`src/rtl/hilo_muldiv_unit.sv`:
```
// ============================================================================
//  Module      : hilo_muldiv_unit
//  Description : Execute-stage multiply/divide unit owning the HI/LO registers.
//                Multi-cycle MULT/MULTU/DIV/DIVU with pipeline stall and
//                flush-driven cancellation; single-cycle MTHI/MTLO.
//  Revision    : 1.0 - initial release
// ============================================================================
`default_nettype none

module hilo_muldiv_unit #(
   parameter int WIDTH       = 32,
   parameter int MUL_LATENCY = 2
) (
   input  logic             clk,
   input  logic             rst,
   input  logic             start_i,
   input  logic [2:0]       op_i,
   input  logic [WIDTH-1:0] a_i,
   input  logic [WIDTH-1:0] b_i,
   input  logic             cancel_i,
   output logic             stall_o,
   output logic             busy_o,
   output logic             done_o,
   output logic             div_by_zero_o,
   output logic [WIDTH-1:0] hi_o,
   output logic [WIDTH-1:0] lo_o
);

   localparam int c_cntW = $clog2(WIDTH + 1);
   // Count value of the last MUL cycle (unused when MUL_LATENCY is 1)
   localparam logic [c_cntW-1:0] c_mulLast = c_cntW'((MUL_LATENCY >= 2) ? MUL_LATENCY - 2 : 0);
   localparam logic [c_cntW-1:0] c_divLast = c_cntW'(WIDTH - 1);

   typedef enum logic [1:0] {
      S_IDLE = 2'd0,
      S_MUL  = 2'd1,
      S_DIV  = 2'd2,
      S_FIN  = 2'd3
   } state_t;

   state_t r_state, w_nextState;

   logic [c_cntW-1:0]  r_count;
   logic [WIDTH-1:0]   r_mulA, r_mulB;
   logic               r_mulSigned;
   logic [WIDTH-1:0]   r_rem, r_quo, r_divisor;
   logic               r_negQuo, r_negRem, r_divZero;
   logic [WIDTH-1:0]   r_hi, r_lo;

   logic               w_accept, w_idle;
   logic               w_mulWrite, w_divWrite, w_hiWrite, w_loWrite;
   logic [WIDTH-1:0]   w_srcA, w_srcB;
   logic               w_srcSigned;
   logic [2*WIDTH-1:0] w_extA, w_extB, w_prod;
   logic               w_negA, w_negB;
   logic [WIDTH-1:0]   w_absA, w_absB;
   logic [WIDTH:0]     w_remShift, w_diff;
   logic               w_qBit;
   logic [WIDTH-1:0]   w_remNext, w_quoNext, w_quoFinal, w_remFinal;

   assign w_idle   = (r_state == S_IDLE);
   assign w_accept = w_idle & start_i & ~cancel_i;

   // With MUL_LATENCY=1 the product is committed in the accept cycle, so the
   // multiplier reads the live operands while idle and the latched ones otherwise.
   assign w_srcA      = w_idle ? a_i : r_mulA;
   assign w_srcB      = w_idle ? b_i : r_mulB;
   assign w_srcSigned = w_idle ? ~op_i[0] : r_mulSigned;
   assign w_extA      = {{WIDTH{w_srcSigned & w_srcA[WIDTH-1]}}, w_srcA};
   assign w_extB      = {{WIDTH{w_srcSigned & w_srcB[WIDTH-1]}}, w_srcB};
   assign w_prod      = w_extA * w_extB;

   // Divide runs on magnitudes; signs are reapplied to the final quotient/remainder
   assign w_negA = ~op_i[0] & a_i[WIDTH-1];
   assign w_negB = ~op_i[0] & b_i[WIDTH-1];
   assign w_absA = w_negA ? -a_i : a_i;
   assign w_absB = w_negB ? -b_i : b_i;

   // One restoring step: shift in the next dividend bit, subtract if it fits
   assign w_remShift = {r_rem, r_quo[WIDTH-1]};
   assign w_diff     = w_remShift - {1'b0, r_divisor};
   assign w_qBit     = ~w_diff[WIDTH];
   assign w_remNext  = w_qBit ? w_diff[WIDTH-1:0] : w_remShift[WIDTH-1:0];
   assign w_quoNext  = {r_quo[WIDTH-2:0], w_qBit};
   assign w_quoFinal = r_negQuo ? -w_quoNext : w_quoNext;
   assign w_remFinal = r_negRem ? -w_remNext : w_remNext;

   // Next-state selection and HI/LO write enables
   always_comb begin
      w_nextState = r_state;
      w_mulWrite  = 1'b0;
      w_divWrite  = 1'b0;
      w_hiWrite   = 1'b0;
      w_loWrite   = 1'b0;
      case (r_state)
         S_IDLE: begin
            if (w_accept) begin
               case (op_i)
                  3'd0, 3'd1: begin
                     if (MUL_LATENCY == 1) begin
                        w_nextState = S_FIN;
                        w_mulWrite  = 1'b1;
                     end else begin
                        w_nextState = S_MUL;
                     end
                  end
                  3'd2, 3'd3: w_nextState = S_DIV;
                  3'd4:       w_hiWrite   = 1'b1;
                  3'd5:       w_loWrite   = 1'b1;
                  default:    w_nextState = S_IDLE;
               endcase
            end
         end
         S_MUL: begin
            if (cancel_i) begin
               w_nextState = S_IDLE;
            end else if (r_count == c_mulLast) begin
               w_nextState = S_FIN;
               w_mulWrite  = 1'b1;
            end
         end
         S_DIV: begin
            if (cancel_i) begin
               w_nextState = S_IDLE;
            end else if (r_count == c_divLast) begin
               w_nextState = S_FIN;
               w_divWrite  = ~r_divZero;
            end
         end
         default: w_nextState = S_IDLE;
      endcase
   end

   // State register
   always_ff @(posedge clk) begin
      if (rst) r_state <= S_IDLE;
      else     r_state <= w_nextState;
   end

   // Operand capture at accept and per-cycle iteration of MUL/DIV
   always_ff @(posedge clk) begin
      if (rst) begin
         r_count     <= '0;
         r_mulA      <= '0;
         r_mulB      <= '0;
         r_mulSigned <= 1'b0;
         r_rem       <= '0;
         r_quo       <= '0;
         r_divisor   <= '0;
         r_negQuo    <= 1'b0;
         r_negRem    <= 1'b0;
         r_divZero   <= 1'b0;
      end else if (w_accept && !op_i[2]) begin
         r_count     <= '0;
         r_mulA      <= a_i;
         r_mulB      <= b_i;
         r_mulSigned <= ~op_i[0];
         r_rem       <= '0;
         r_quo       <= w_absA;
         r_divisor   <= w_absB;
         r_negQuo    <= w_negA ^ w_negB;
         r_negRem    <= w_negA;
         r_divZero   <= op_i[1] & (b_i == '0);
      end else if (r_state == S_MUL) begin
         r_count <= r_count + 1'b1;
      end else if (r_state == S_DIV) begin
         r_count <= r_count + 1'b1;
         r_rem   <= w_remNext;
         r_quo   <= w_quoNext;
      end
   end

   // Architectural HI/LO registers
   always_ff @(posedge clk) begin
      if (rst) begin
         r_hi <= '0;
         r_lo <= '0;
      end else if (w_mulWrite) begin
         r_hi <= w_prod[2*WIDTH-1:WIDTH];
         r_lo <= w_prod[WIDTH-1:0];
      end else if (w_divWrite) begin
         r_hi <= w_remFinal;
         r_lo <= w_quoFinal;
      end else begin
         if (w_hiWrite) r_hi <= a_i;
         if (w_loWrite) r_lo <= a_i;
      end
   end

   assign stall_o       = (w_accept & ~op_i[2]) |
                          (((r_state == S_MUL) | (r_state == S_DIV)) & ~cancel_i);
   assign busy_o        = ~w_idle;
   assign done_o        = (r_state == S_FIN);
   assign div_by_zero_o = done_o & r_divZero;
   assign hi_o          = r_hi;
   assign lo_o          = r_lo;

endmodule

`default_nettype wire

```
`config.mk`:
```
export PLATFORM = ihp-sg13g2
export DESIGN_NAME = hilo_muldiv_unit
export DESIGN_NICKNAME = d
export VERILOG_FILES = /design/src/rtl/hilo_muldiv_unit.sv
export SDC_FILE = /design/constraint.sdc
export NUM_CORES = 2
export LEC_CHECK = 0
export BUFFER_PORTS_ARGS = -buffer_cell sg13g2_buf_2
export CORE_MARGIN = 20
export CORE_UTILIZATION = 40
export DETAILED_ROUTE_END_ITERATION = 10
export PLACE_DENSITY = 0.58
export SLEW_MARGIN = 10
export SYNTH_ARGS = -nofsm -noshare
export SYNTH_HDL_FRONTEND = slang
export SYNTH_SLANG_ARGS = --single-unit
```
`constraint.sdc`:
```
create_clock -name clk -period 6.8 [get_ports clk]
set_input_delay 1.36 -clock clk [delete_from_list [all_inputs] [get_ports clk]]
set_output_delay 1.36 -clock clk [all_outputs]
set_load 0.05 [all_outputs]
```
Word-level counts from Yosys, hierarchy flattened
Cells that the tools add are included.

storage, ports and cells
  ROM bits = 0
  output and inout bits = 68
  RAM bits = 0
  bits in latches = 0
  memories kept = 0
  register bits after elaboration = 236

operators by class
  shift operators = 0
  order comparisons = 0
  equality and inequality tests = 14
  multiply operators = 1
  bitwise logic cells = 20
  divide/modulo/power cells = 0
  reduce and logical (&&, ||, !) cells = 17
  add/sub/neg operators = 6
  mux-type cells = 38

operators by type and width
  cell                                                  number
  two-way mux 32 bit                                    16
  negation 32 bit                                       4
  multiplier 33 x 33 -> 64 bit                          1
  subtractor 33 x 32 -> 33 bit                          1
  logical NOT 32 bit                                    1
  two-way mux 1 bit                                     13
  two-way mux 6 bit                                     2
  one-hot mux 2 bit (3 select lines)                    2
  AND 1 bit                                             10
  two-way mux 2 bit                                     5
  OR reduction 2 bit                                    4
  NOT 1 bit                                             7
  adder 6 x 1 -> 6 bit (second input constant)          1
  equality test 3 x 2 -> 1 bit (second input constant)  2
  equality test 3 bit (second input constant)           2
  equality test 6 x 5 -> 1 bit (second input constant)  1
  logical NOT 6 bit                                     1
  != test 2 bit (second input constant)                 3
  != test 3 bit (second input constant)                 2
  nonzero test 3 bit                                    2
  equality test 2 bit (second input constant)           2
  AND reduction 2 bit                                   2
  AND reduction 4 bit                                   1
  nonzero test 2 bit                                    2
  other kinds (8)                                       9

Logic depth before layout (Yosys ltp)
  depth in word-level cells = 8
  mapped depth = 57
  mapped depth without buffers = 38

Worst setup path before layout
Ideal clock, no wire load.

  path kind = input port to flip-flop
  start = input a_i[7]
  end = register r_hi[30], in the netlist hi_o[30]
  path slack = 0.278 ns
  buffers on the path = 11
  stages = 48
  arrival = 6.387 ns
  path through = buf_2 buf_4 nand2_1 mux2_1 buf_1 xnor2_1 xor2_1 xnor2_1 xnor2_1 xnor2_1 buf_2 xnor2_1 buf_2 xnor2_1 xnor2_1 o21ai_1 o21ai_1 buf_1 [... 12 more ...] o21ai_1 a221oi_1 nor2_2 nand3_1 and4_1 buf_4 a221oi_1 o21ai_1 a21o_2 a21o_2 a21o_1 buf_4 a21oi_2 o21ai_1 a21oi_2 a21oi_1 a21o_1 nor4_2

between the ends
  word-level cells in the longest chain between the ends = 3

RTL lines
  item                          RTL line  RTL
  start, declared               18        input logic [WIDTH-1:0] a_i,
  two-way mux 32 bit            66        assign w_srcA = w_idle ? a_i : r_mulA;
  multiplier 33 x 33 -> 64 bit  71        assign w_prod = w_extA * w_extB;
  two-way mux 32 bit            178       end else if (w_mulWrite) begin
  end signal, assigned          179       r_hi <= w_prod[2*WIDTH-1:WIDTH];
  end signal, assigned          182       r_hi <= w_remFinal;
  end signal, assigned          185       if (w_hiWrite) r_hi <= a_i;
  end, declared                 48        logic [WIDTH-1:0] r_hi, r_lo;

Every way passes these cells.
A chain may end at the register's enable or synchronous reset.

Worst setup path in the final report
  start = input a_i[13]
  end = register r_hi[28], in the netlist hi_o[28]

Same word-level chain as after synthesis.

==> reports/results.md <==
Run status
• **result of the run** finished with violations
• **violated checks** setup timing

Logic synthesis
• **post-synthesis average cell area** 11.0 µm²
• **register bit count reported by yosys** 235
• **Cell variety after synth** 43
• **top post-synthesis cells by area** sg13g2_xnor2_1 (16%), sg13g2_nand2_1 (11%), sg13g2_mux2_1 (7.7%), sg13g2_dfrbpq_1 (7.3%), sg13g2_o21ai_1 (6.7%)
• **Most used DFF post-synth** sg13g2_dfrbpq_1
• **netlist area before placement** 157000 µm²
• **Yosys warning total** 1
• **proportion of synthesized chip area in sequential cells** 7.33%
• **leading area contributor after synthesis** sg13g2_xnor2_1
• **area share of the leading cell type in the synthesized netlist** 15.7%
• **Synth Instances** 14200

Final layout
• **Post-layout nets** 17900
• **fraction of layout instances using a drive strength above 1** 8.03%
• **area overhead of the layout relative to synthesis** 19.5%
• **cell area after layout** 188000 µm²

Floorplanning
• **effective utilization at floorplan** 40.2%
• **Core Region** 391000 µm²
• **I/O pins** 139
• **count of inserted tapcells** 0
• **number of placement rows** 165
• **Chip Width** 667 µm
• **DIE AREA** 444000 µm²
• **height of the die** 667 µm

Route
• **routed vias** 111000
• **Metal3 wirelength from detailed routing** 230000 µm
• **Metal2 layer wirelength in the final routing** 235000 µm
• **number of routed nets with antenna violations** 0
• **Metal4 Routed Length** 70000 µm
• **initial DRC count** 9527
• **number of remaining DRC errors** 0
• **First-pass DRT Iterations** 5
• **average wire per cell in the routed design** 30.3 µm
• **post-detailed-route via-to-cell ratio** 6.23
• **Total Routed Length** 539000 µm

GRT
• **global router's overall resource usage** 14.9%
• **Overflow after GRT** 0
• **maximum number of pins on one net before global-route repair** 9
• **antenna violations before repair** 14
• **wire length of the first global-routing pass** 761000 µm
• **number of global-route vias before repair** 100000

Critical path
• **startpoint type of the worst setup path** primary input
• **Crit Path Class** in -> reg
• **largest stage delay on the critical path** 0.33 ns
• **sort of element at the end of the critical path** register
• **worst-path fanout max** 7
• **CP Data Arrival Time** 7.26 ns
• **Slowest cell on crit path** sg13g2_a221oi_1
• **WP data required** 6.99 ns

STA
• **least setup slack across all paths after layout** -0.277 ns
• **fmax** 0.141 GHz
• **Final Max Slew Viols** 0
• **slew of the pin with the lowest slew margin** 0.553 ns
• **Hold Violations, Final** 0
• **crit share post-route** 104%
• **Setup-failing EPs final** 10
• **unrepaired setup endpoints after global routing** true
• **worst-case headroom to the max-slew limit** 77.9%
• **post-layout min period** 7.08 ns
• **number of max-fanout violations in the final report** 0
• **skew final** 0.0261 ns

Placed design
• **Post-Place Setup Slack** -0.849 ns
• **routability congestion estimate from global placement** 0.602
• **HPWL after detailed placement** 465000 µm
• **placed cell area** 181000 µm²
• **count of buffers inserted at the top-level ports** 138

Clocking
• **number of clock sinks** 235
• **worst-skew pair later-pin latency** 0.32 ns
• **CTS tree** done
• **total clock buffers created by CTS** 39
• **H-Tree Level Count** 3
• **clock root buffer master** sg13g2_buf_16
• **Clk pin slew, worst setup/hold paths** 0.03 ns
• **total of hold buffers inserted after clock tree synthesis** 0
• **CTS Buffer Depth** 3

Job
• **reported max-cap violation count** 0

Worst hold path
• **path class of the lowest-slack min-delay path** reg -> reg

-- per-layer routing --
layer   global-route usage, %  vias to the layer above  share of wire, %
Metal1                      -                    54000                 -
Metal2                   34.3                    50400                44
Metal3                   23.5                     6267                43
Metal4                   2.82                      285                13
Metal5                  0.188                        -              0.76
-- registers in the layout, indices dropped and copies added, names as in the netlist --
name / flops
hi_o: 32
lo_o: 32
r_count: 6
r_divZero: 1
r_divisor: 31
r_mulA: 32
r_mulB: 32
r_mulSigned: 1
r_negQuo: 1
r_negRem: 1
r_quo: 32
r_rem: 32
r_state: 2
-- cell families after synthesis --
group	share of synthesized area, %
other cells	0.00462
compound gates	20.0
flops	7.33
simple gates	30.6
mux	7.77
xor+xnor	20.2
buf+inv	14.0
-- metrics by stage --
stage | std cells | utilization [%] | hold slack, ns | setup TNS (ns)
after floorplan | 14500 | - | 0.284 | 0
after global placement | 17500 | 46.5 | 0.284 | -8.61
after detailed placement | 17500 | 46.5 | 0.290 | -9.40
after CTS | 17600 | 47.1 | 0.298 | -0.256
after global routing | 17800 | 48.0 | 0.318 | -2.53
final | 17800 | 48.0 | 0.294 | -1.22
-- cell usage in the layout (no fill, tap or decap), types with 290 or more instances in the layout --
master / instances
sg13g2_buf_8: 290
sg13g2_buf_2: 718
sg13g2_o21ai_1: 1156
sg13g2_and2_1: 485
sg13g2_buf_1: 4101
sg13g2_a21o_1: 411
sg13g2_nor2_1: 1080
sg13g2_nand2_1: 2390
sg13g2_xnor2_1: 1700
sg13g2_mux2_1: 643
sg13g2_nand3_1: 359
sg13g2_xor2_1: 487
sg13g2_a21oi_1: 895
-- cells in the mapped netlist (all sizes together) (205+ instances only) --
master and count:
mux2 672, nor2 1102, xor2 487, xnor2 1700, nand3 359, a21oi 938
nand2b 205, a22oi 280, or2 220, nand4 223, dfrbpq 235, buf 2015
a221oi 268, nand2 2420, a21o 421, o21ai 1156, and2 486, inv 295
-- area by class of cell --
| cell class | instances | area [µm²] |
|---|---|---|
| Antenna cell | 4 | 21.8 |
| Clock buffer | 41 | 1860 |
| Clock inverter | 2 | 16.3 |
| Fill cell | 25100 | 203000 |
| Inverter | 295 | 1640 |
| Multi-Input combinational cell | 11700 | 124000 |
| Sequential cell | 235 | 11500 |
| Tie cell | 235 | 1710 |
| Timing Repair Buffer | 5303 | 46900 |
-- worst paths after layout --
check / start / to / slack (ns) / cells past startpoint
worst max-delay path: a_i[13] / hi_o[28]$_SDFFE_PP0P_ / -0.28 / 48
worst min-delay path: hi_o[16]$_SDFFE_PP0P_ / hi_o[16]$_SDFFE_PP0P_ / 0.29 / 2
worst max register to register: r_state[0]$_SDFFE_PP0P_ / hi_o[28]$_SDFFE_PP0P_ / 0.06 / 48
worst min register to register: hi_o[16]$_SDFFE_PP0P_ / hi_o[16]$_SDFFE_PP0P_ / 0.29 / 2
-- repair_timing --
item	CTS	global route
setup buffers	40	203
gates cloned	0	0
setup endpoints to repair	12	18
pin swaps	71	409
resized for setup	41	366
-- critical path: cells and delay by family --
family | cells | cell delay [ns]
xor gates and xnor gates | 5 | 0.66
muxes | 2 | 0.32
and+or+nand+nor | 10 | 1.02
AOI/OAI and AO/OA | 20 | 2.66
buffers and inverters | 11 | 1.25
Power is left out: the tool's default activity adds up to more than one toggle a clock period on the data nets, which glitch-free logic cannot reach.
